**src/rtl/projectile_ctl_dog_if.sv**
```systemverilog
`default_nettype none
// ============================================================================
// Module   : projectile_ctl_dog_if
// Brief    : Game-FSM / drawer bundle for the dog projectile controller.
// Revision : 1.0
// ============================================================================
interface projectile_ctl_dog_if;
    logic        frame_tick;
    logic        throw;
    logic [7:0]  vx_init;
    logic [7:0]  vy_init;
    logic [5:0]  wind;
    logic        active;
    logic [11:0] x_pos;
    logic [11:0] y_pos;
    logic        busy;
    logic        hit;
    logic        miss;

    modport master (
        output frame_tick, throw, vx_init, vy_init, wind,
        input  active, x_pos, y_pos, busy, hit, miss
    );

    modport slave (
        input  frame_tick, throw, vx_init, vy_init, wind,
        output active, x_pos, y_pos, busy, hit, miss
    );
endinterface
`default_nettype wire

```
**src/rtl/projectile_ctl_dog.sv**
```systemverilog
`default_nettype none
// ============================================================================
// Module   : projectile_ctl_dog
// Brief    : Frame-stepped ballistic flight of the dog projectile, hit/miss.
// Revision : 1.0
// ============================================================================
module projectile_ctl_dog #(
    parameter int START_X   = 40,
    parameter int START_Y   = 120,
    parameter int GRAVITY   = 2,
    parameter int TGT_X_MIN = 700,
    parameter int TGT_X_MAX = 760,
    parameter int TGT_Y_MAX = 100
) (
    input wire clk,
    input wire rst,
    projectile_ctl_dog_if.slave ctl
);
    localparam logic [1:0] S_IDLE   = 2'd0;
    localparam logic [1:0] S_WAIT   = 2'd1;
    localparam logic [1:0] S_FLIGHT = 2'd2;
    localparam logic [1:0] S_LANDED = 2'd3;

    localparam logic signed [13:0] HOR_PIXELS = 14'sd800;
    localparam logic signed [13:0] TX_MIN     = 14'(TGT_X_MIN);
    localparam logic signed [13:0] TX_MAX     = 14'(TGT_X_MAX);
    localparam logic signed [13:0] TY_MAX     = 14'(TGT_Y_MAX);

    logic [1:0]         state_q, state_d;
    logic signed [17:0] x_fp_q, x_fp_d, y_fp_q, y_fp_d;
    logic signed [11:0] vx_q, vx_d, vy_q, vy_d;
    logic [7:0]         vxi_q, vxi_d, vyi_q, vyi_d;
    logic [11:0]        x_pos_q, x_pos_d, y_pos_q, y_pos_d;
    logic               active_q, active_d, hit_q, hit_d, miss_q, miss_d;

    logic signed [17:0] w_x_new, w_y_new;
    logic signed [13:0] w_x_int, w_y_int;
    logic signed [12:0] w_vx_sum, w_vy_dif;
    logic signed [11:0] w_vx_sat, w_vy_sat;
    logic [11:0]        w_x_clamp, w_y_clamp;
    logic               w_hit, w_ground, w_edge;

    assign w_x_new  = x_fp_q + {{6{vx_q[11]}}, vx_q};
    assign w_y_new  = y_fp_q + {{6{vy_q[11]}}, vy_q};
    assign w_x_int  = w_x_new[17:4];
    assign w_y_int  = w_y_new[17:4];

    // Velocity updates widen by one bit, then saturate on sign disagreement.
    assign w_vx_sum = {vx_q[11], vx_q} + {{7{ctl.wind[5]}}, ctl.wind};
    assign w_vy_dif = {vy_q[11], vy_q} - 13'(GRAVITY);
    assign w_vx_sat = (w_vx_sum[12] == w_vx_sum[11]) ? w_vx_sum[11:0]
                    : (w_vx_sum[12] ? 12'sh800 : 12'sh7FF);
    assign w_vy_sat = (w_vy_dif[12] == w_vy_dif[11]) ? w_vy_dif[11:0]
                    : (w_vy_dif[12] ? 12'sh800 : 12'sh7FF);

    // Negative y counts as height 0, which is always inside the hitbox.
    assign w_hit    = (w_x_int >= TX_MIN) && (w_x_int <= TX_MAX) &&
                      (w_y_new[17] || (w_y_int <= TY_MAX));
    assign w_ground = w_y_new[17];
    assign w_edge   = w_x_new[17] || (w_x_int >= HOR_PIXELS);

    assign w_x_clamp = w_x_new[17] ? 12'd0
                     : (w_x_int >= HOR_PIXELS) ? 12'(HOR_PIXELS - 14'sd1)
                     : w_x_new[15:4];
    assign w_y_clamp = w_y_new[17] ? 12'd0
                     : w_y_new[16] ? 12'hFFF
                     : w_y_new[15:4];

    always_comb begin
        state_d  = state_q;
        x_fp_d   = x_fp_q;
        y_fp_d   = y_fp_q;
        vx_d     = vx_q;
        vy_d     = vy_q;
        vxi_d    = vxi_q;
        vyi_d    = vyi_q;
        x_pos_d  = x_pos_q;
        y_pos_d  = y_pos_q;
        active_d = active_q;
        hit_d    = 1'b0;
        miss_d   = 1'b0;
        case (state_q)
            S_IDLE: begin
                if (ctl.throw) begin
                    vxi_d   = ctl.vx_init;
                    vyi_d   = ctl.vy_init;
                    state_d = S_WAIT;
                end
            end
            S_WAIT: begin
                if (ctl.frame_tick) begin
                    x_fp_d   = 18'(START_X * 16);
                    y_fp_d   = 18'(START_Y * 16);
                    vx_d     = {4'd0, vxi_q};
                    vy_d     = {4'd0, vyi_q};
                    x_pos_d  = 12'(START_X);
                    y_pos_d  = 12'(START_Y);
                    active_d = 1'b1;
                    state_d  = S_FLIGHT;
                end
            end
            S_FLIGHT: begin
                if (ctl.frame_tick) begin
                    x_fp_d  = w_x_new;
                    y_fp_d  = w_ground ? 18'sd0 : w_y_new;
                    vx_d    = w_vx_sat;
                    vy_d    = w_vy_sat;
                    x_pos_d = w_x_clamp;
                    y_pos_d = w_y_clamp;
                    if (w_hit) begin
                        hit_d   = 1'b1;
                        state_d = S_LANDED;
                    end else if (w_ground || w_edge) begin
                        miss_d  = 1'b1;
                        state_d = S_LANDED;
                    end
                end
            end
            S_LANDED: begin
                if (ctl.frame_tick) begin
                    active_d = 1'b0;
                    state_d  = S_IDLE;
                end
            end
            default: state_d = S_IDLE;
        endcase
    end

    always_ff @(posedge clk or posedge rst) begin
        if (rst) begin
            state_q  <= S_IDLE;
            x_fp_q   <= 18'(START_X * 16);
            y_fp_q   <= 18'(START_Y * 16);
            vx_q     <= 12'sd0;
            vy_q     <= 12'sd0;
            vxi_q    <= 8'd0;
            vyi_q    <= 8'd0;
            x_pos_q  <= 12'(START_X);
            y_pos_q  <= 12'(START_Y);
            active_q <= 1'b0;
            hit_q    <= 1'b0;
            miss_q   <= 1'b0;
        end else begin
            state_q  <= state_d;
            x_fp_q   <= x_fp_d;
            y_fp_q   <= y_fp_d;
            vx_q     <= vx_d;
            vy_q     <= vy_d;
            vxi_q    <= vxi_d;
            vyi_q    <= vyi_d;
            x_pos_q  <= x_pos_d;
            y_pos_q  <= y_pos_d;
            active_q <= active_d;
            hit_q    <= hit_d;
            miss_q   <= miss_d;
        end
    end

    assign ctl.active = active_q;
    assign ctl.x_pos  = x_pos_q;
    assign ctl.y_pos  = y_pos_q;
    assign ctl.busy   = (state_q != S_IDLE);
    assign ctl.hit    = hit_q;
    assign ctl.miss   = miss_q;
endmodule
`default_nettype wire
```
**src/flat_wrapper.sv**
```systemverilog
// flat-port wrapper written by rule: the top's interface ports become plain ports
module projectile_ctl_dog_flat 
#(
    parameter int START_X   = 40,
    parameter int START_Y   = 120,
    parameter int GRAVITY   = 2,
    parameter int TGT_X_MIN = 700,
    parameter int TGT_X_MAX = 760,
    parameter int TGT_Y_MAX = 100
)
  (clk, rst, ctl_frame_tick, ctl_throw, ctl_vx_init, ctl_vy_init, ctl_wind, ctl_active, ctl_x_pos, ctl_y_pos, ctl_busy, ctl_hit, ctl_miss);
  projectile_ctl_dog_if ctl_i ();
  input wire clk;
  input wire rst;
  input wire logic [$bits(ctl_i.frame_tick)-1:0] ctl_frame_tick;
  input wire logic [$bits(ctl_i.throw)-1:0] ctl_throw;
  input wire logic [$bits(ctl_i.vx_init)-1:0] ctl_vx_init;
  input wire logic [$bits(ctl_i.vy_init)-1:0] ctl_vy_init;
  input wire logic [$bits(ctl_i.wind)-1:0] ctl_wind;
  output wire logic [$bits(ctl_i.active)-1:0] ctl_active;
  output wire logic [$bits(ctl_i.x_pos)-1:0] ctl_x_pos;
  output wire logic [$bits(ctl_i.y_pos)-1:0] ctl_y_pos;
  output wire logic [$bits(ctl_i.busy)-1:0] ctl_busy;
  output wire logic [$bits(ctl_i.hit)-1:0] ctl_hit;
  output wire logic [$bits(ctl_i.miss)-1:0] ctl_miss;
  assign ctl_i.frame_tick = ctl_frame_tick;
  assign ctl_i.throw = ctl_throw;
  assign ctl_i.vx_init = ctl_vx_init;
  assign ctl_i.vy_init = ctl_vy_init;
  assign ctl_i.wind = ctl_wind;
  assign ctl_active = ctl_i.active;
  assign ctl_x_pos = ctl_i.x_pos;
  assign ctl_y_pos = ctl_i.y_pos;
  assign ctl_busy = ctl_i.busy;
  assign ctl_hit = ctl_i.hit;
  assign ctl_miss = ctl_i.miss;
  projectile_ctl_dog #(.START_X(START_X), .START_Y(START_Y), .GRAVITY(GRAVITY), .TGT_X_MIN(TGT_X_MIN), .TGT_X_MAX(TGT_X_MAX), .TGT_Y_MAX(TGT_Y_MAX)) u_core (.clk(clk), .rst(rst), .ctl(ctl_i));
endmodule
```
**config.mk**
```make
export PLATFORM = asap7
export DESIGN_NAME = projectile_ctl_dog_flat
export DESIGN_NICKNAME = d
export VERILOG_FILES = /design/src/rtl/projectile_ctl_dog_if.sv /design/src/rtl/projectile_ctl_dog.sv /design/src/flat_wrapper.sv
export SDC_FILE = /design/constraint.sdc
export NUM_CORES = 1
export LEC_CHECK = 0
export ABC_CLOCK_PERIOD_IN_PS = 862
export BUFFER_PORTS_ARGS = -buffer_cell BUFx3_ASAP7_75t_R
export CORE_ASPECT_RATIO = 1.5
export CORE_UTILIZATION = 25
export CORNER = TC
export CTS_BUF_LIST = BUFx16f_ASAP7_75t_R
export DETAILED_ROUTE_END_ITERATION = 10
export PLACE_DENSITY_LB_ADDON = 0.25
export SYNTH_ARGS = -nofsm -noshare
export SYNTH_HDL_FRONTEND = slang
export SYNTH_SLANG_ARGS = --single-unit
```
**constraint.sdc**
```tcl
# times in ps, capacitances in fF
create_clock -name clk -period 862 [get_ports clk]
set_clock_uncertainty 10 [all_clocks]
set_input_delay 43.1 -clock clk [delete_from_list [all_inputs] [get_ports clk]]
set_output_delay 43.1 -clock clk [all_outputs]
set_load 0.5 [all_outputs]
```
=== Word level (Yosys, flattened, before mapping) ===
Index checks and enable logic that the tools add are counted.

* $add $sub $neg: 4
* $lt $le $gt $ge: 4
* Equal/unequal tests: 10
* Mux-type cells: 44
* Reduce and logical (&&, ||, !) cells: 13

{| class="wikitable"
|+ Operators with widths
! operator !! number
|-
| $mux W12 || 16
|-
| $pmux W12 S2 || 4
|-
| $mux W18 || 4
|-
| $pmux W18 S2 || 2
|-
| $add A18 B18 Y18 || 2
|-
| $ge A14 B11 Y1 const B || 2
|-
| $mux W17 || 1
|-
| $le A14 B11 Y1 const B || 1
|-
| $le A14 B8 Y1 const B || 1
|-
| $add A12 B6 Y13 || 1
|-
| $sub A12 B3 Y13 const B || 1
|-
| $mux W2 || 6
|-
| $mux W1 || 9
|-
| $ne A2 B2 Y1 const B || 4
|-
| $pmux W2 S4 || 1
|-
| $reduce_and A3 Y1 || 2
|-
| $reduce_bool A2 Y1 || 3
|-
| $reduce_and A5 Y1 || 1
|-
| $eq A2 B2 Y1 const B || 2
|-
| $logic_or A1 B1 Y1 || 3
|-
| $ne A3 B1 Y1 const B || 1
|-
| $eq A1 B1 Y1 || 2
|-
| $eq A2 B1 Y1 const B || 1
|-
| $logic_and A1 B1 Y1 || 2
|-
| 3 further kinds || 3
|}

* Register bits after elaboration: 105
* Bits of input ports: 26
* Output and inout bits: 28
* Logic and storage cells: 87

=== Logic depth before layout (Yosys ltp) ===
Gate-level depths: netlist of run 1.

* Depth after elaboration: 8
* Mapped depth: 19
* Gate-level depth less buffers: 18

=== Worst setup path before layout of run 1 ===
Ideal clock, no wire load.

* Path type: register -> register
* Start: register u_core.vx_q[0]
* End: register u_core.vx_q[1]
* Setup time: 8.6 ps
* Data arrival time: 572.9 ps
* Path slack: 270.4 ps
* Stages on the path, launching flop included: 20
* Path buffers: 1
* Clock period less this slack: 591.6 ps
* Cell sequence: DFFASRHQNx1 > BUFx2 > INVx1 > AND2x2 > FAx1 > INVx1 > FAx1 > MAJx2 > MAJx2 > AO21x1 > AO211x2 > AO22x1 > OA21x2 > AO21x1 > FAx1 > NAND2x1 > AND3x1 > OA21x2 > AOI211x1 > AO21x1

* Word-level cells in the longest chain between the ends: 5
* Elaborated cells between the ends (all ways): 6
* Classes of those cells: 1 x add/sub; 1 x eq/ne; 4 x mux

{| class="wikitable"
|+ RTL lines
! element !! line !! RTL
|-
| start: declaration || projectile_ctl_dog.sv:31 || <nowiki>logic signed [11:0] vx_q, vx_d, vy_q, vy_d;</nowiki>
|-
| start signal: assignment || projectile_ctl_dog.sv:147 || <nowiki>vx_q <= vx_d;</nowiki>
|-
| $add A12 B6 Y13 (*) || projectile_ctl_dog.sv:49 || <nowiki>assign w_vx_sum = {vx_q[11], vx_q} + {{7{ctl.wind[5]}}, ctl.wind};</nowiki>
|-
| $mux W12 or $eq A1 B1 Y1 (tied branches) || projectile_ctl_dog.sv:52, projectile_ctl_dog.sv:51 ||
|-
| $mux W12 (*) || projectile_ctl_dog.sv:51 || <nowiki>assign w_vx_sat = (w_vx_sum[12] == w_vx_sum[11]) ? w_vx_sum[11:0]</nowiki>
|-
| $mux W12 (*) || projectile_ctl_dog.sv:103 || <nowiki>if (ctl.frame_tick) begin</nowiki>
|-
| $pmux W12 S2 (*) || projectile_ctl_dog.sv:82 || <nowiki>case (state_q)</nowiki>
|}

Every way passes the cells marked *; elsewhere a longest branch is shown, timed or not. The select of a mux whose other input is x is not followed.
A chain may end at the register's enable or synchronous reset.

=== Worst setup path after layout of run 1 ===
Ends and elaborated chain as after synthesis.

==> key figures, run 1 <==
Run status
  • Status: completed

Setup path
  • Critical Path AT: 677 ps
  • Req. time, crit path: 896 ps
  • Crit Path Max Fanout: 8
  • Crit path launch type: register
  • Reg2Reg Depth: 18
  • Worst R2R Setup Slack: between 200 and 250 ps
  • CP Capture Type: register
  • Critical path class: reg2reg

Route
  • Initial DRC Count: approximately 240
  • Via density: roughly 7
  • Routed Antenna Nets: 0
  • First-pass iteration count of the detailed router: 4
  • Routed WL: between 2000 and 3000 µm
  • Wire per inst: approximately 2.3 µm
  • Routed vias: about 8k
  • Residual DRC: 0

STA
  • Max Slew Vio Count: 0
  • Final Hold Fails: 0
  • Slew @ Worst Pin: roughly 260 ps
  • Rel. slew slack: roughly a fifth
  • Post-route setup TNS: 0 ps
  • Tmin final: 642 ps
  • Final setup fails: 0
  • Tcrit/Tclk final: between 70% and 80%
  • RSZ-0062 raised after global routing: no
  • F_max: ~1600 MHz

Power
  • Int Pwr: 690 µW
  • Psw: about 550 µW
  • Switching Fraction: between 40 and 50%
  • Flop pwr share: 26.2%
  • Peak VDD IR: 0.00193 V
  • Combinational share of power: between 60% and 70%
  • PD cells: 9870 nW/µm²
  • Clock group share of total power: 10.7%
  • Leak Pwr: ~83 nW

Yosys
  • Post-synth top area cell: DFFASRHQNx1
  • Top cells by count, synth: DFFASRHQNx1, INVx1, AO21x1
  • YS warnings: 1
  • Most common flop cell mapped by yosys: DFFASRHQNx1
  • Post-Syn Area: 111 µm²
  • Distinct cell type count after synthesis: 43
  • Top-count cell post-synth: DFFASRHQNx1
  • Yosys reg bits: 102
  • Post-Synthesis Cells: about 790
  • Sequential area share after synthesis: about a third
  • Synth area leaders: DFFASRHQNx1, XOR2x2, AO21x1, XNOR2x2, OA21x2
  • Post-synthesis async set-or-reset flop share: 100%
  • Syn Area/Cell: approximately 0.14 µm²
  • Post-synth top area share: a little over a third

Place
  • Port Buffers: 51
  • RePlAce Congestion: roughly 0.56
  • Placed wire-length estimate: around 1900 µm

Min path
  • Worst min-delay path category: in2reg
  • Hold Path Cell Cnt: 2

Clock network
  • Reg clk slew, reported paths: about 13 ps
  • H-tree levels: 3
  • CTS root buf: BUFx16f
  • Post-CTS Setup Inserts: 0
  • TritonCTS Buffers: 9
  • Clk sinks: a little over 100
  • CTS tree: done
  • Max Buffers Root-to-Sink: 2
  • Clock Latency Late Sink: 54 ps

Global route
  • M2 Resource Use GR: 13.2%
  • GR Util All Layers: 5.82%
  • Busiest grt layer: M2
  • GR Overflow Total: 0
  • Number of global-route vias before repair: 7114
  • GRT M3 Usage: approximately 12%
  • Pin count of the biggest net entering global routing: 71
  • GR Util M4: roughly 1.2%
  • First-pass GRT wire length: approximately 4000 µm

Final layout
  • Share of cells above drive strength 1: 30.6%
  • Area Overhead vs Synth: 12.8%
  • Nets@finish: ~940
  • N_diodes: 0
  • Util after Layout: 28.5%

Floorplan
  • I/O pin cnt: 54
  • Starting Density: 25.3%
  • Chip height: between 20 and 30 µm
  • Die footprint: approximately 540 µm²
  • Core Rows: 95
  • Area of the core: 440 µm²
  • Die width: roughly 19 µm

Job
  • Max-Cap Viols: 0
## flip-flops by register name, summed over array words and instances (netlist names)
register / cells
u_core.state_q: 2
u_core.vxi_q: 8
u_core.ctl.x_pos: 10
u_core.ctl.active: 1
u_core.ctl.miss: 1
u_core.y_fp_q: 17
u_core.vy_q: 12
u_core.ctl.hit: 1
u_core.vx_q: 12
u_core.vyi_q: 8
u_core.x_fp_q: 18
u_core.ctl.y_pos: 12
## cells by family (layout without fill, tap and decap cells)
| group | after synthesis | count (layout) | synth area share (%) |
|---|---|---|---|
| buffers and inverters | 150 | 169 | 7.76 |
| adders and majority gates | 21 | 21 | 2.94 |
| xor gates and xnor gates | 73 | 73 | 10.5 |
| DFF | 102 | 102 | 34.7 |
| and+or+nand+nor | 180 | 180 | 15.2 |
| other | 2 | 104 | 0.0786 |
| AOI/OAI and AO/OA | 264 | 264 | 28.7 |
## final timing paths
path                                            startpoint                               to
max                             u_core.vx_q[0]$_DFFE_PP0P_       u_core.vx_q[1]$_DFFE_PP0P_
max in group asynchronous                              rst     u_core.y_fp_q[7]$_DFFE_PP1P_
max reg2reg                     u_core.vx_q[0]$_DFFE_PP0P_       u_core.vx_q[1]$_DFFE_PP0P_
min reg2reg                u_core.ctl.y_pos[6]$_DFFE_PP1P_  u_core.ctl.y_pos[6]$_DFFE_PP1P_
min in group asynchronous                              rst       u_core.vx_q[7]$_DFFE_PP0P_
min                                         ctl_vy_init[0]      u_core.vyi_q[0]$_DFFE_PP0P_
## per-layer routing
| layer | vias up | wire, µm |
|---|---|---|
| M1 | 2912 | - |
| M7 | - | 0 |
| M4 | 30 | 144 |
| M3 | 296 | 1310 |
| M6 | 0 | 0 |
| M2 | 4579 | 1020 |
| M5 | 0 | 46 |
## power by group through the flow
stage | clock (mW) | sequential (mW) | combinational, mW
6_report | 0.133 | 0.325 | 0.781
3_5_place_dp | 0 | 0.329 | 0.783
5_1_grt | 0.140 | 0.333 | 0.822
2_1_floorplan | 0 | 0.266 | 0.753
4_1_cts | 0.135 | 0.326 | 0.786
3_3_place_gp | 0 | 0.329 | 0.781
## final cells by class
cell class                 count  area, µm²
inverter                      90       3.98
tap                          190       5.54
clock inverter                 7      0.481
fill                        1987        315
clock buffer                   9       2.89
timing repair buffer          63       5.50
tie                          104       4.55
sequential                   102       38.7
multi-input combinational    538       63.9
## cells in the final DEF, fill, tap and decap left out, drive strengths merged, types with 20 or more instances in the layout
cell type	count
OR3	22
OAI21	22
AND2	31
AND3	20
DFFASRHQN	102
BUF	72
AO32	25
AO221	20
OA21	44
TIEHI	102
AO21	55
INV	97
AOI21	22
XOR2	42
XNOR2	31
NAND2	37
## critical path, stage by stage (launching register included)
cell and delay [ps]:
DFFASRHQNx1 83, INVx1 22, AND2x2 24, FAx1 17, INVx1 23, FAx1 31, MAJx2 36, MAJx2 29
AO21x1 29, AO211x2 26, AO22x1 33, OA21x2 27, AO21x1 25, FAx1 59, NAND2x1 34, AND3x1 53
OA21x2 32, AOI211x1 10, AO21x1 30
## per-stage QoR
step / hold slack, ps / setup slack (ps) / instance area [µm²] / std cells / power (mW)
floorplan: 43.8 / 270 / 116 / 894 / 1.02
detailed placement: 50.8 / 218 / 121 / 1078 / 1.11
finish: 4.56 / 220 / 125 / 1103 / 1.24
CTS: 0.0246 / 216 / 125 / 1102 / 1.25
global placement: 51.0 / 223 / 121 / 1078 / 1.11
global route: 0.167 / 194 / 125 / 1103 / 1.29
## timing repair
item / 4_1_cts / 5_1_grt
resized for setup: 0 / 0
hold endpoints to repair: 12 / 1
hold buffers: 8 / 1
(Power assumes the default switching activity.)
==> run 2, diff against run 1 <==
--- a/config.mk
+++ b/config.mk
@@ -5,7 +5,7 @@
 export SDC_FILE = /design/constraint.sdc
 export NUM_CORES = 1
 export LEC_CHECK = 0
-export ABC_CLOCK_PERIOD_IN_PS = 862
+export ABC_CLOCK_PERIOD_IN_PS = 580
 export BUFFER_PORTS_ARGS = -buffer_cell BUFx3_ASAP7_75t_R
 export CORE_ASPECT_RATIO = 1.5
 export CORE_UTILIZATION = 25
==> constraint.sdc (replaced) <==
# times in ps, capacitances in fF
create_clock -name clk -period 580 [get_ports clk]
set_clock_uncertainty 10 [all_clocks]
set_input_delay 29 -clock clk [delete_from_list [all_inputs] [get_ports clk]]
set_output_delay 29 -clock clk [all_outputs]
set_load 0.5 [all_outputs]
==> run 2 against run 1 <==
Effect of this change: worst setup slack worse by 200 ps; flip-flop and latch count unchanged; sequential power grew 42%; maximum frequency is 15% higher; register-to-register slack lost 200 ps; first-iteration DRC count up 2.1%; cell count grew 1.9%; final area grew 1.5%; routed wire length up 0.92%; total power up 51%.
==> key figures, run 2 (synthesis results as in run 1) <==
Power
  • Combinational share of power: 64.8% (+1.7 points)
  • Leak Pwr: 86.0 nW (+3.2%)
  • Psw: 825 µW (+50%)
  • Int Pwr: 1.05 mW (+52%)
  • Clock group share of total power: 10.6% (about the same)
  • Switching Fraction: 44.1% (-0.26 points)
  • PD cells: 14700 nW/µm² (+49%)
  • Peak VDD IR: 0.00288 V (+49%)
  • Flop pwr share: 24.6% (-1.6 points)

Min path
  • Worst min-delay path category: in2reg
  • Hold Path Cell Cnt: 3 (+1)

STA
  • Final Hold Fails: 0 (unchanged)
  • Hold_ws: 5.41 ps (+0.850 ps)
  • Fin worst setup slack: 23.3 ps (-196 ps)
  • Max Slew Vio Count: 0 (unchanged)
  • Tmin final: 557 ps (-85.6 ps)
  • Final setup fails: 0 (unchanged)
  • Tcrit/Tclk final: 96.0% (+21 points)
  • Rel. slew slack: 28.8% (+9.1 points)
  • RSZ-0062 raised after global routing: no
  • Post-route setup TNS: 0 ps (unchanged)
  • F_max: 1800 MHz (+15%)
  • Slew @ Worst Pin: 228 ps (-29.1 ps)

Final layout
  • Nets@finish: 962 (+2.2%)
  • Share of cells above drive strength 1: 32.1% (+1.6 points)
  • Top reg by flops: u_core.x_fp_q
  • Most frequent cells in the layout: DFFASRHQNx1, TIEHIx1, INVx1
  • Area Overhead vs Synth: 14.5%
  • Fin cells: 1124 (+1.9%)
  • Largest register FFs: 18 (unchanged)
  • N_diodes: 0 (unchanged)
  • Biggest regs: u_core.x_fp_q x18, u_core.y_fp_q x17

Route
  • DR WL M4: 140 µm (-2.8%)
  • Routed vias: 7931 (+1.5%)
  • Routed wl M3: 1340 µm (+2.8%)
  • WL M2: 1020 µm (about the same)
  • Via density: 7.06 (-0.44%)
  • First-pass iteration count of the detailed router: 4 (unchanged)
  • Routed WL: 2540 µm (+0.92%)
  • Wire per inst: 2.26 µm (-0.97%)
  • Initial DRC Count: 243 (+2.1%)
  • Routed Antenna Nets: 0 (unchanged)
  • Residual DRC: 0 (unchanged)

Place
  • Placed wire-length estimate: 1870 µm (+0.48%)
  • Port Buffers: 51 (unchanged)
  • RePlAce Congestion: 0.559 (+0.23%)
  • Dpl ws: 12.1 ps (-206 ps)
  • Dpl cells: 1095 (+1.6%)

Setup path
  • Critical path class: reg2reg
  • Critical Path AT: 590 ps (-87 ps)
  • Worst R2R Setup Slack: 23 ps (-196 ps)
  • Crit path launch type: register
  • Reg2Reg Depth: 18 (unchanged)
  • CP Capture Type: register
  • Crit Path Max Fanout: 8 (unchanged)
  • Req. time, crit path: 613 ps (-283 ps)

Run status
  • Status: completed

Clock network
  • TritonCTS Buffers: 9 (unchanged)
  • Resized cells post-CTS: 0 (unchanged)
  • Clock Latency Late Sink: 52 ps (-2 ps)
  • CTS root buf: BUFx16f
  • CTS tree: done
  • Reg clk slew, reported paths: 14 ps (about the same)
  • Max Buffers Root-to-Sink: 2 (unchanged)
  • H-tree levels: 3 (unchanged)
  • Clk sinks: 102 (unchanged)

Floorplan
  • Chip height: 27.8 µm (unchanged)
  • Die footprint: 535 µm² (unchanged)
  • Starting Density: 25.3% (unchanged)
  • Die width: 19.2 µm (unchanged)
  • Area of the core: 440 µm² (unchanged)
  • I/O pin cnt: 54 (unchanged)
  • Core Rows: 95 (unchanged)

Global route
  • M2 Resource Use GR: 13.2% (-0.038 points)
  • GR Util All Layers: 5.84% (+0.015 points)
  • Pin count of the biggest net entering global routing: 61 (-14%)
  • GRT M3 Usage: 12.6% (+0.28 points)
  • Number of global-route vias before repair: 7171 (+0.80%)
  • GR Util M4: 1.28% (+0.066 points)
  • First-pass GRT wire length: 3930 µm (+0.31%)
  • GR Overflow Total: 0 (unchanged)
  • Busiest grt layer: M2

Job
  • Max-Cap Viols: 0 (unchanged)
[run 2: cell types whose count changed in the layout (fill, tap and decap cells not counted), sizes merged]
cell / change
BUF: +21
[run 2: path summary, 6_finish.rpt]
check / start / end
worst max-delay path: u_core.vx_q[0]$_DFFE_PP0P_ / u_core.vx_q[5]$_DFFE_PP0P_
worst min-delay path: ctl_vx_init[4] / u_core.vxi_q[4]$_DFFE_PP0P_
worst max register to register: u_core.vx_q[0]$_DFFE_PP0P_ / u_core.vx_q[5]$_DFFE_PP0P_
worst min register to register: u_core.ctl.y_pos[3]$_DFFE_PP1P_ / u_core.ctl.y_pos[3]$_DFFE_PP1P_
max in group asynchronous: rst / u_core.vx_q[5]$_DFFE_PP0P_
min in group asynchronous: rst / u_core.vy_q[7]$_DFFE_PP0P_
[run 2: routing by layer]
metal | share of wire (%) | vias up
M3 | 53 | 285
M7 | 0 | -
M1 | - | 2954
M4 | 5.5 | 32
M6 | 0 | 0
M2 | 40 | 4660
M5 | 1.5 | 0
[run 2: power by group through the flow]
stage	Combinational, mW	Clock, mW	Sequential (mW)
floorplan	1.12	0	0.395
global placement	1.21	0	0.465
detailed placement	1.21	0	0.465
CTS	1.21	0.203	0.461
global route	1.28	0.210	0.470
finish	1.21	0.199	0.460
[run 2: area by class of cell]
class | count | area (µm²)
flip-flops and latches | 102 | 38.7
clock buffers | 9 | 2.89
multi-input cells | 538 | 64.0
well taps | 190 | 5.54
fillers | 2038 | 313
repair buffers | 84 | 7.20
inverters | 90 | 3.99
clock inverters | 7 | 0.525
tie cells | 104 | 4.55
[run 2: metrics by stage]
stage	cell area (µm²)	utilization, %	power, mW
3_3_place_gp	123	27.9	1.67
5_1_grt	127	28.9	1.96
6_report	127	28.9	1.87
4_1_cts	127	28.9	1.88
3_5_place_dp	123	27.9	1.68
2_1_floorplan	116	-	1.52
[run 2: timing repair]
item                       4_1_cts  5_1_grt
setup buffers                    0        3
hold buffers                    10        0
setup endpoints to repair        0        6
hold endpoints to repair        11        0
[run 2: critical path, cell delays in order (launching register included)]
cell and delay (ps):
DFFASRHQNx1 64, INVx2 13, AND2x2 22, FAx1 17
INVx1 21, FAx1 27, MAJx2 35, MAJx2 29
AO21x1 28, AO211x2 26, AO22x2 29, OA21x2 25
AO21x1 26, FAx1 53, NAND2x1 24, AND3x4 37
OA21x2 25, AOI211x1 10, AO21x1 26
==> run 3, diff against run 2 <==
--- a/config.mk
+++ b/config.mk
@@ -5,7 +5,7 @@
 export SDC_FILE = /design/constraint.sdc
 export NUM_CORES = 1
 export LEC_CHECK = 0
-export ABC_CLOCK_PERIOD_IN_PS = 580
+export ABC_CLOCK_PERIOD_IN_PS = 710
 export BUFFER_PORTS_ARGS = -buffer_cell BUFx3_ASAP7_75t_R
 export CORE_ASPECT_RATIO = 1.5
 export CORE_UTILIZATION = 25
@@ -13,6 +13,7 @@
 export CTS_BUF_LIST = BUFx16f_ASAP7_75t_R
 export DETAILED_ROUTE_END_ITERATION = 10
 export PLACE_DENSITY_LB_ADDON = 0.25
+export SETUP_SLACK_MARGIN = 10.0
 export SYNTH_ARGS = -nofsm -noshare
 export SYNTH_HDL_FRONTEND = slang
 export SYNTH_SLANG_ARGS = --single-unit
==> constraint.sdc (replaced) <==
# times in ps, capacitances in fF
create_clock -name clk -period 710 [get_ports clk]
set_clock_uncertainty 10 [all_clocks]
set_input_delay 35.5 -clock clk [delete_from_list [all_inputs] [get_ports clk]]
set_output_delay 35.5 -clock clk [all_outputs]
set_load 0.5 [all_outputs]
==> run 3 against run 2 <==
Effect of this change: largest power group unchanged; non-clock buffer count shrank 16; first-iteration DRC count shrank 24%; critical path depth is the same; count of clock-buffer cells in the layout is the same; critical endpoint unchanged; die area is the same; largest cell class unchanged.
==> key figures, run 3 (synthesis results as in run 1) <==
Floorplan
  • Die footprint: 535 µm² (unchanged)
  • Die width: 19.2 µm (unchanged)
  • Area of the core: 440 µm² (unchanged)
  • Chip height: 27.8 µm (unchanged)
  • I/O pin cnt: 54 (unchanged)
  • Core Rows: 95 (unchanged)
  • Starting Density: 25.3% (unchanged)

Place
  • Placed wire-length estimate: 1860 µm (-0.39%)
  • RePlAce Congestion: 0.547 (-2.3%)
  • Dpl cells: 1082 (-1.2%)
  • Port Buffers: 51 (unchanged)

Clock network
  • TritonCTS Buffers: 9 (unchanged)
  • Max Buffers Root-to-Sink: 2 (unchanged)
  • Reg clk slew, reported paths: 13 ps (about the same)
  • CTS root buf: BUFx16f
  • Clk sinks: 102 (unchanged)
  • CTS tree: done
  • Post-CTS Setup Inserts: 0 (unchanged)
  • H-tree levels: 3 (unchanged)
  • Resized cells post-CTS: 0 (unchanged)
  • Clock Latency Late Sink: 51 ps (about the same)

Global route
  • First-pass GRT wire length: 3890 µm (-1.1%)
  • Pin count of the biggest net entering global routing: 79 (+30%)
  • Number of global-route vias before repair: 7041 (-1.8%)
  • GR Overflow Total: 0 (unchanged)
  • GR Util All Layers: 5.81% (-0.027 points)

STA
  • Tcrit/Tclk final: 90.5% (-5.5 points)
  • Final setup fails: 0 (unchanged)
  • Slew @ Worst Pin: 207 ps (-21.1 ps)
  • Tmin final: 643 ps (+86.0 ps)
  • Post-route setup TNS: 0 ps (unchanged)
  • Rel. slew slack: 35.4% (+6.6 points)
  • F_max: 1560 MHz (-13%)
  • Max Slew Vio Count: 0 (unchanged)
  • Final Hold Fails: 0 (unchanged)
  • RSZ-0062 raised after global routing: no

Setup path
  • Crit-path cells: INVx1 > AND2x2 > FAx1 > INVx1 > FAx1 > MAJx2 > MAJx2 > AO21x1 > AO211x2 > AO22x1 > OA21x2 > AO21x1 > FAx1 > NAND2x1 > AND3x1 > OA21x2 > AOI211x1 > AO21x1
  • Largest stage delay on the critical path: 83 ps (+19 ps)
  • CP Capture Type: register
  • Crit-path slowest cell: DFFASRHQNx1
  • Critical Path AT: 675 ps (+85 ps)
  • Crit Path Max Fanout: 8 (unchanged)
  • Buf/Inv on CP: 2 (unchanged)
  • Crit path launch type: register
  • CP delay by family, top: compound AO/OA/AOI/OAI gates
  • Req. time, crit path: 742 ps (+129 ps)
  • Critical path class: reg2reg

Final layout
  • Most frequent cells in the layout: DFFASRHQNx1, TIEHIx1, INVx1
  • N_diodes: 0 (unchanged)
  • Fin cells: 1108 (-1.4%)
  • Top reg by flops: u_core.x_fp_q
  • Share of cells above drive strength 1: 30.9% (-1.2 points)
  • Largest register FFs: 18 (unchanged)
  • Biggest regs: u_core.x_fp_q x18, u_core.y_fp_q x17
  • Nets@finish: 946 (-1.7%)
  • Area Overhead vs Synth: 13.2%

Route
  • Wire per inst: 2.26 µm (+0.36%)
  • Routed vias: 7737 (-2.4%)
  • First-pass iteration count of the detailed router: 4 (unchanged)
  • Routed wl M3: 1300 µm (-3.0%)
  • WL M2: 1020 µm (+0.39%)
  • Initial DRC Count: 184 (-24%)
  • DR WL M4: 136 µm (-2.9%)
  • Via density: 6.98 (-1.0%)
  • Routed WL: 2510 µm (-1.1%)
  • DR top layer: M5
  • Residual DRC: 0 (unchanged)
  • Routed Antenna Nets: 0 (unchanged)

Power
  • PD cells: 12000 nW/µm² (-18%)
  • Leak Pwr: 84.0 nW (-2.3%)
  • Peak VDD IR: 0.00236 V (-18%)

Job
  • Max-Cap Viols: 0 (unchanged)

Run status
  • Status: completed

Min path
  • Worst min-delay path category: in2async
==> run 3: cell types whose count changed in the layout (fill, tap and decap cells not counted), sizes merged <==
| cell | delta |
|---|---|
| BUF | -16 |
==> run 3: final timing paths <==
kind / startpoint / endpoint / slack [ps] / cells past startpoint
setup / recovery: u_core.vx_q[0]$_DFFE_PP0P_ / u_core.vx_q[5]$_DFFE_PP0P_ / 67 / 18
hold / removal: rst / u_core.x_fp_q[14]$_DFFE_PP0P_ / 5 / 3
setup reg to reg: u_core.vx_q[0]$_DFFE_PP0P_ / u_core.vx_q[5]$_DFFE_PP0P_ / 67 / 18
hold reg to reg: u_core.ctl.y_pos[3]$_DFFE_PP1P_ / u_core.ctl.y_pos[3]$_DFFE_PP1P_ / 48 / 1
max in group asynchronous: rst / u_core.y_fp_q[7]$_DFFE_PP1P_ / 532 / 4
min in group clk: ctl_vx_init[2] / u_core.vxi_q[2]$_DFFE_PP0P_ / 13 / 3
==> run 3: per-layer routing <==
metal / vias up / global-route usage, %
M7: - / 0
M6: 0 / 0
M5: 0 / 1.51
M4: 28 / 1.20
M3: 274 / 12.3
M2: 4513 / 13.1
M1: 2922 / -
==> run 3: power breakdown <==
part           leakage (nW)  switching (mW)  total [mW]  internal, mW
combinational          61.4           0.485       0.963         0.478
sequential             17.5           0.112       0.384         0.271
clock                  5.14          0.0715       0.162        0.0907
==> run 3: final cells by class <==
type	instances	area (µm²)
fill	2051	315
multi-input combinational	538	63.9
sequential	102	38.7
timing repair buffer	68	5.92
tap	190	5.54
tie	104	4.55
inverter	90	3.98
clock buffer	9	2.89
clock inverter	7	0.510
==> run 3: tightest hold or removal path, cell delays in order <==
cell and delay [ps]:
BUFx2 15, BUFx3 17, INVx3 25
==> run 3: timing repair <==
action | CTS | global route
hold endpoints to repair | 29 | 0
hold buffers | 10 | 0
setup endpoints to repair | 0 | 0
==> run 3: per-stage QoR <==
step	hold slack [ps]	worst slack (ps)	util [%]	cell area, µm²	power (mW)
after floorplan	36.2	118	-	116	1.24
after global placement	45.4	75.0	27.7	122	1.35
after detailed placement	45.3	72.1	27.7	122	1.35
after CTS	5.38	69.3	28.6	126	1.52
after global routing	6.75	43.1	28.6	126	1.58
final	4.55	67.3	28.6	126	1.51
